File: config.mk
export PLATFORM = ihp-sg13g2
export DESIGN_NAME = clk_sync_pulse_tracker
export DESIGN_NICKNAME = d
export VERILOG_FILES = /design/src/rtl/clk_sync_pulse_tracker.sv
export SDC_FILE = /design/constraint.sdc
export NUM_CORES = 1
export LEC_CHECK = 0
export BUFFER_PORTS_ARGS = -buffer_cell sg13g2_buf_2
export CAP_MARGIN = 10
export CORE_MARGIN = 20
export CORE_UTILIZATION = 55
export CTS_BUF_LIST = sg13g2_buf_2 sg13g2_buf_4 sg13g2_buf_8
export DETAILED_ROUTE_END_ITERATION = 8
export GPL_ROUTABILITY_DRIVEN = 0
export GPL_TIMING_DRIVEN = 0
export PLACE_DENSITY = 0.81
export SLEW_MARGIN = 40
export SYNTH_ARGS = -nofsm -noshare
export SYNTH_HDL_FRONTEND = slang
export SYNTH_SLANG_ARGS = --single-unit
File: constraint.sdc
create_clock -name axis_aclk -period 4.68 [get_ports axis_aclk]
set_clock_uncertainty 0.05 [all_clocks]
set_input_delay 0 -clock axis_aclk [delete_from_list [all_inputs] [get_ports axis_aclk]]
set_output_delay 0 -clock axis_aclk [all_outputs]
set_load 0.01 [all_outputs]
File: src/rtl/clk_sync_pulse_tracker.sv
// rtl/clk_sync_pulse_tracker.sv - sync-pulse timing core: master pulse generator or
// slave tracker with acceptance window, offset measurement, miss counting and holdover.
module clk_sync_pulse_tracker #(
  parameter int CNT_W     = 64,
  parameter int PULSE_LEN = 4,
  parameter int MISS_W    = 32
) (
  input  logic              axis_aclk,
  input  logic              axis_aresetn,
  input  logic              cfg_master_mode_i,
  input  logic [CNT_W-1:0]  cfg_period_i,
  input  logic [7:0]        cfg_window_i,
  input  logic [3:0]        cfg_max_miss_i,
  input  logic              tick_en_i,
  input  logic              sync_pulse_i,
  input  logic              clr_stats_i,
  output logic              sync_pulse_o,
  output logic [1:0]        state_o,
  output logic [CNT_W-1:0]  curr_tick_o,
  output logic [CNT_W-1:0]  nb_sync_o,
  output logic [MISS_W-1:0] nb_miss_o,
  output logic [MISS_W-1:0] nb_reject_o,
  output logic [15:0]       last_offset_o
);

  typedef enum logic [1:0] {
    ST_UNLOCKED = 2'd0,
    ST_LOCKED   = 2'd1,
    ST_HOLDOVER = 2'd2,
    ST_MASTER   = 2'd3
  } state_t;

  localparam int SW = $clog2(PULSE_LEN + 1);
  localparam logic [SW-1:0] STRETCH_LEN = SW'(PULSE_LEN);
  localparam logic signed [CNT_W:0] OFF_MAX = (CNT_W+1)'(32767);
  localparam logic signed [CNT_W:0] OFF_MIN = ~OFF_MAX;

  state_t state, state_n;
  logic [CNT_W-1:0] cnt, period, last_tick, half, win, we, late_lo;
  logic [SW-1:0]    stretch;
  logic [3:0]       miss_run, max_eff;
  logic             sync_q, seen, rise, at_end, in_early, in_late;
  logic             realign, lock, accept, reject, check, miss, issue, wrap, use_late;
  logic             master_wrap;
  logic signed [CNT_W:0] off_full;
  logic [15:0]      off_sat;

  assign period    = (cfg_period_i < CNT_W'(2)) ? CNT_W'(2) : cfg_period_i;
  assign last_tick = period - CNT_W'(1);
  assign half      = last_tick >> 1;
  assign win       = CNT_W'(cfg_window_i);
  assign we        = (win < half) ? win : half;
  assign late_lo   = period - we;
  assign max_eff   = (cfg_max_miss_i == 4'd0) ? 4'd1 : cfg_max_miss_i;
  assign at_end    = (cnt >= last_tick);
  assign rise      = sync_pulse_i & ~sync_q;
  assign in_early  = (cnt <= we);
  assign in_late   = (cnt >= late_lo);

  always_comb begin
    state_n  = state;
    realign  = 1'b0;
    lock     = 1'b0;
    accept   = 1'b0;
    reject   = 1'b0;
    check    = 1'b0;
    miss     = 1'b0;
    issue    = 1'b0;
    use_late = 1'b0;
    case (state)
      ST_UNLOCKED: begin
        if (rise) begin
          lock    = 1'b1;
          state_n = ST_LOCKED;
        end
      end
      ST_LOCKED: begin
        if (rise) begin
          if (in_early) begin
            accept = 1'b1;
          end else if (in_late) begin
            accept   = 1'b1;
            use_late = 1'b1;
            issue    = 1'b1;
          end else begin
            reject = 1'b1;
          end
        end
        // An accept in the check cycle stands in for the check itself.
        if (tick_en_i && (cnt == we) && !accept) begin
          check = 1'b1;
          if (!seen) begin
            miss = 1'b1;
            if (({1'b0, miss_run} + 5'd1) >= {1'b0, max_eff}) state_n = ST_HOLDOVER;
          end
        end
      end
      ST_HOLDOVER: begin
        if (rise) begin
          accept   = 1'b1;
          use_late = in_late && !in_early;
          issue    = 1'b1;
          state_n  = ST_LOCKED;
        end
      end
      default: ;
    endcase
    realign     = lock | accept;
    wrap        = tick_en_i && at_end && !realign;
    master_wrap = wrap && (state == ST_MASTER);
    if (wrap && (state != ST_UNLOCKED)) issue = 1'b1;
    if (cfg_master_mode_i) state_n = ST_MASTER;
    else if (state == ST_MASTER) state_n = ST_UNLOCKED;
  end

  always_comb begin
    off_full = use_late ? ($signed({1'b0, cnt}) - $signed({1'b0, period}))
                        : $signed({1'b0, cnt});
    if (off_full > OFF_MAX)      off_sat = 16'h7fff;
    else if (off_full < OFF_MIN) off_sat = 16'h8000;
    else                         off_sat = off_full[15:0];
  end

  always_ff @(posedge axis_aclk or negedge axis_aresetn) begin
    if (!axis_aresetn) state <= ST_UNLOCKED;
    else               state <= state_n;
  end

  always_ff @(posedge axis_aclk or negedge axis_aresetn) begin
    if (!axis_aresetn) begin
      sync_q        <= 1'b0;
      cnt           <= '0;
      stretch       <= '0;
      seen          <= 1'b0;
      miss_run      <= '0;
      nb_sync_o     <= '0;
      nb_miss_o     <= '0;
      nb_reject_o   <= '0;
      last_offset_o <= '0;
    end else begin
      sync_q <= sync_pulse_i;
      if (realign)        cnt <= '0;
      else if (tick_en_i) cnt <= at_end ? '0 : cnt + CNT_W'(1);
      if (issue)                 stretch <= STRETCH_LEN;
      else if (stretch != '0)    stretch <= stretch - SW'(1);
      if (realign)    seen <= 1'b1;
      else if (check) seen <= 1'b0;
      if (realign)   miss_run <= '0;
      else if (miss) miss_run <= miss_run + 4'd1;
      if (clr_stats_i) begin
        nb_sync_o     <= '0;
        nb_miss_o     <= '0;
        nb_reject_o   <= '0;
        last_offset_o <= '0;
      end else begin
        if (realign || master_wrap) nb_sync_o   <= nb_sync_o + CNT_W'(1);
        if (miss)                   nb_miss_o   <= nb_miss_o + MISS_W'(1);
        if (reject)                 nb_reject_o <= nb_reject_o + MISS_W'(1);
        if (accept)                 last_offset_o <= off_sat;
      end
    end
  end

  assign sync_pulse_o = (stretch != '0);
  assign state_o      = state;
  assign curr_tick_o  = cnt;

endmodule

Yosys cells after proc, flatten, opt, wreduce, memory -nomap -nowiden --
Cells that the tools add are included.
Operators by class: magnitude comparators 8, equal/unequal tests 8, add/subtract/negate cells 10, muxes and demuxes 52, reduce and logical (&&, ||, !) cells 26, bitwise operators 3
Operator list (number):
- $mux W64 | 6
- $add A64 B1 Y64 const B | 2
- $ge A64 B64 Y1 | 2
- $mux W32 | 4
- $gt A65 B16 Y1 const B | 1
- $lt A65 B16 Y1 const B | 1
- $mux W65 | 1
- $sub A64 B64 Y65 | 1
- $add A32 B1 Y32 const B | 2
- $eq A64 B63 Y1 | 1
- $le A64 B63 Y1 | 1
- $lt A64 B2 Y1 const B | 1
- $mux W16 | 4
- $sub A64 B1 Y64 const B | 1
- $sub A64 B63 Y64 | 1
- $lt A8 B63 Y1 | 1
- $mux W63 | 1
- $mux W1 | 21
- $reduce_bool A2 Y1 | 9
- $mux W2 | 6
- $mux W4 | 3
- $ne A4 B4 Y1 const B | 3
- $logic_and A1 B1 Y1 | 7
- $mux W3 | 2
- other kinds (20) | 25
Word-level totals: word-level logic and storage cells 117, flip-flop bits (word level) 219

Longest topological paths before layout --
depth after elaboration 19, depth in mapped cells 44, gate-level depth less buffers 25

Least setup slack after synthesis --
Ideal clock, no wire load.
path kind input -> register, start point input cfg_period_i[34], end point register nb_miss_o[31], cell stages on the path 39, setup slack -0.220 ns, arrival 4.730 ns, cell sequence buf_8 nor4_2 nand4_1 buf_4 or3_1 buf_4 o21ai_1 buf_2 or4_1 buf_1 nand4_1 nor3_1 nand4_1 or4_1 buf_4 buf_16 buf_8 o21ai_1 [... 3 more ...] nor4_2 and4_1 buf_4 nand4_1 buf_4 nor4_2 and4_1 buf_2 and4_1 nand4_1 buf_4 nor4_2 nand4_1 buf_4 nor3_2 nand4_1 xor2_1 nor2_2
Between the ends: cells in the longest elaborated chain, start to end 16, elaborated cells between the ends (all ways) 19, those cells by class add/sub: 2; order compare: 4; eq/ne: 1; mux: 8; reduce/logical: 4
RTL lines:
- start: declaration | RTL line 11 | input logic [CNT_W-1:0] cfg_period_i,
- $lt A64 B2 Y1 | RTL line 48 | assign period = (cfg_period_i < CNT_W'(2)) ? CNT_W'(2) : cfg_period_i;
- $mux W64 (*) | RTL line 48
- $sub A64 B1 Y64 | RTL line 49 | assign last_tick = period - CNT_W'(1);
- $lt A8 B63 Y1 | RTL line 52 | assign we = (win < half) ? win : half;
- $mux W63 | RTL line 52
- $sub A64 B63 Y64 | RTL line 53 | assign late_lo = period - we;
- $ge A64 B64 Y1 | RTL line 58 | assign in_late = (cnt >= late_lo);
- $mux W1 | RTL line 81 | end else if (in_late) begin
- $mux W1 | RTL line 79 | if (in_early) begin
- $mux W1 | RTL line 78 | if (rise) begin
- $mux W1 | RTL line 70 | case (state)
- $logic_not A1 Y1 | RTL line 90 | if (tick_en_i && (cnt == we) && !accept) begin
- $logic_and A1 B1 Y1 (*) | RTL line 90
- $mux W1 (*) | RTL line 90
- $mux W1 (*) | RTL line 70
- $reduce_bool A2 Y1 (no line) (*)
- end signal: assignment | RTL line 157 | if (miss) nb_miss_o <= nb_miss_o + MISS_W'(1);
- end: declaration | RTL line 21 | output logic [MISS_W-1:0] nb_miss_o,
Every way passes the cells marked *; elsewhere a longest branch is shown, timed or not. The select of a mux whose other input is x is not followed. A chain may end at the register's enable or synchronous reset.

Final worst setup path --
start point input cfg_period_i[43], end point register cnt[57] (netlist: curr_tick_o[57])
Between the ends: cells in the longest elaborated chain, start to end 14, elaborated cells between the ends (all ways) 19, those cells by class add/sub: 2; order compare: 5; mux: 10; bitwise: 1; reduce/logical: 1
RTL lines:
- $lt A64 B2 Y1 | RTL line 48
- $mux W64 (*) | RTL line 48
- $sub A64 B1 Y64 | RTL line 49
- $lt A8 B63 Y1 | RTL line 52
- $mux W63 | RTL line 52
- $sub A64 B63 Y64 | RTL line 53
- $ge A64 B64 Y1 | RTL line 58
- $mux W1 | RTL line 81
- $mux W1 | RTL line 79
- $mux W1 | RTL line 78
- $mux W1 | RTL line 70
- $pmux W1 S2 | RTL line 70
- $or A1 B1 Y1 | RTL line 108 | realign = lock | accept;
- $mux W64 / $reduce_bool A2 Y1 (equally long branches)
- end signal: assignment | RTL line 143 | else if (tick_en_i) cnt <= at_end ? '0 : cnt + CNT_W'(1);
- end: declaration | RTL line 39 | logic [CNT_W-1:0] cnt, period, last_tick, half, win, we, late_lo;
Marked as above.

==> flow_summary.toml <==
[global_route]
metal3_usage_pct = 27.57
antenna_found_initial = 0
metal4_usage_pct = 4.211
grt_pass1_wl_um = 218600
grt_use_total_pct = 17.71
grt_pass1_vias = 29303
gr-usage-metal2_pct = 40.07
grt_overflow = 0
grt_max_degree = 9
grt-busiest-layer = "Metal2"

[final_layout]
filler_cell_count = 3780
antenna_cells = 0
fin_area_um2 = 57790
final_util_pct = 71.25
seqCellArea_um2 = 10730
multiInputGateArea_um2 = 30530
areaGrowthSynthToFinish_pct = 27.84
drive_above_1_share_pct = 19.86
nNetsFinal = 4733

[floorplanning]
io_pins = 293
die_w_um = 326.7
start_util_pct = 55.73
rows = 75
core-area_um2 = 81100
die_area_um2 = 106700
taps = 0
die_h_um = 326.7

[synth]
synth_cells = 3797
synth_cell_types = 37
synth_fp_nets = 3879
yosysSeqAreaShare_pct = 23.74
syn_area_um2 = 45200
synth_warnings = 1
synth_seq_cells = 219
avgSynthCellArea_um2 = 11.90
synth-main-ff-cell = "dfrbpq_1"

[setup_path]
path_buf_inv = 20
criticalPathCategory = "in -> reg"
crit_top_cell = "buf_1"
end_kind = "register"
cp_data_required_time_ns = 4.81
cp_slowest_cell = "a221oi_1"
cpPeakStageDelay_ns = 0.27
startpoint_type = "input port"
crit_fanout = 8
crit_family = "simple AND/OR/NAND/NOR gates"
cp_data_arrival_time_ns = 6.03
rrSetupSlack_ns = -0.73

[outcome]
violations = "negative setup slack"
status = "complete, but fails checks"

[routing]
viasPerCell = 7.305
drc = 0
wire_per_inst_um = 34.67
antenna_left = 0
vias = 33981
firstDrtPassIters = 7
drt_first_iter_violations = 3909
wl_um = 161300

[cts]
htreeDepth = 2
clock-root-buffer = "buf_8"
clock_latency_ns = 0.31
clkTransAtPathRegs_ns = 0.03
clockBufferDepth = 3
clock-sinks = 219
numCtsBuffers = 33
cts_tree = "built"

[flow_run]
drv_cap = 0

[timing]
fin_crit_sh_pct = 126.0
relSlewSlack_pct = 74.67
slew_viol_final = 0
layout_setup_ws_ns = -1.216
rsz0062_at_grt = "yes"
setup_viol = 202
drv_fanout = 0
hold_violations = 0
fin_setup_tns_ns = -199.28
period_minus_slack_ns = 5.896
whs_ns = 0.1162
max_freq_ghz = 0.1696
worst_slew_pin_slew_ns = 0.6352

[pwr]
peakVddDrop_mv = 4.204
power.leakage_nw = 1895
power.total_mw = 5.005
power.density_nw_per_um2 = 86.61

[placed_design]
placed_area_um2 = 48890
dp_hpwl_um = 119500
io_buffers = 227

[hold_path]
hp-class = "in -> reg"
==> per-stage QoR <==
step / cells / setup slack, ns
final: 4652 / -1.216
after detailed placement: 4241 / -3.662
after CTS: 4489 / -0.7182
after global placement: 4024 / -1.726
after global routing: 4652 / -1.369
after floorplan: 3797 / 0.001879
==> layer usage <==
metal | routed length (µm) | vias up | share of wire (%)
Metal1 | - | 14859 | -
Metal3 | 66630 | 3471 | 41
Metal5 | 3279 | - | 2.0
Metal4 | 27630 | 372 | 17
Metal2 | 63740 | 15279 | 40
==> tightest hold or removal path, stage by stage <==
cell	delay [ns]
buf_2	0.06
nand2b_1	0.08
and2_1	0.08
o21ai_1	0.04
and2_1	0.11
o21ai_1	0.07
==> state kept, by name, summed over array words and instances (netlist names) <==
signal         flops
curr_tick_o       64
last_offset_o     16
miss_run           4
nb_miss_o         32
nb_reject_o       32
nb_sync_o         64
seen               1
state_o            2
stretch            3
sync_q             1
==> area by class of cell <==
class                   count  share of cell area (%)
clock inverters             2                 0.01884
plain buffers             424                   9.065
multi-input cells        2931                   52.83
flip-flops and latches    219                   18.57
clock buffers              34                   1.388
inverters                 187                   1.793
repair buffers            855                   16.34
==> worst paths after layout <==
check | startpoint | end | cells past startpoint
hold reg to reg | last_offset_o[14] | last_offset_o[14] | 2
max in group asynchronous | axis_aresetn | last_offset_o[8] | 6
setup / recovery | cfg_period_i[43] | curr_tick_o[57] | 45
min in group asynchronous | axis_aresetn | curr_tick_o[42] | 2
setup reg to reg | nb_sync_o[2] | nb_sync_o[61] | 28
hold / removal | cfg_max_miss_i[3] | state_o[0] | 6
==> Yosys cell counts, types with 29 or more instances <==
cell | count | area [µm²]
a21o_1 | 75 | 952.6
a21oi_1 | 261 | 2368
a221oi_1 | 79 | 1147
a22oi_1 | 62 | 672.6
and2_1 | 89 | 807.4
and3_1 | 41 | 520.7
buf_1 | 278 | 2018
buf_2 | 96 | 870.9
buf_4 | 64 | 929.0
dfrbpq_1 | 219 | 10730
inv_1 | 184 | 1002
mux2_1 | 29 | 526.2
nand2_1 | 326 | 2366
nand2b_1 | 88 | 798.3
nand3_1 | 182 | 1651
nand3b_1 | 29 | 368.3
nand4_1 | 101 | 1100
nor2_1 | 451 | 3273
nor2b_1 | 74 | 671.3
nor3_1 | 175 | 1588
nor4_1 | 101 | 1100
o21ai_1 | 324 | 2939
or2_1 | 50 | 453.6
xnor2_1 | 215 | 3121
xor2_1 | 60 | 870.9
==> layout by cell type (no fill, tap or decap), drive strengths merged <==
master	netlist	routed
buf	459	1308
nor2	454	454
nand2	327	327
o21ai	324	324
a21oi	266	266
dfrbpq	219	219
xnor2	215	215
inv	187	189
nor3	189	189
nand3	182	182
nor4	117	117
nand4	101	101
and2	89	89
nand2b	88	88
a221oi	79	79
a21o	75	75
nor2b	74	74
a22oi	62	62
xor2	60	60
or2	50	50
and3	41	41
nand3b	29	29
mux2	29	29
or3	28	28
and4	28	28
or4	24	24
dlygate4sd3	0	4
dlygate4sd2	1	1
==> repair_timing <==
| action | in CTS | in global routing |
|---|---|---|
| hold buffers | 4 | 0 |
| hold endpoints to repair | 6 | 0 |
| gates resized for setup | 418 | 312 |
| pin swaps | 140 | 260 |
| endpoints found under the setup margin | 206 | 207 |
| setup buffers | 225 | 215 |
==> power by group <==
part           internal [mW]  switching, mW
sequential              2.61         0.0278
combinational          0.559          0.772
clock                  0.536          0.499
total                   3.70           1.30
==> cells by family (layout without fill, tap and decap cells) <==
| kind of cell | Yosys count | in the layout | share of synthesized area, % |
|---|---|---|---|
| AOI/OAI and AO/OA | 806 | 806 | 18.04 |
| DFF | 219 | 219 | 23.74 |
| and+or+nand+nor | 1821 | 1821 | 36.35 |
| xor gates and xnor gates | 275 | 275 | 8.832 |
| buffers and inverters | 647 | 1502 | 11.89 |
| muxes | 29 | 29 | 1.164 |
Power figures use the tool's default switching activity.
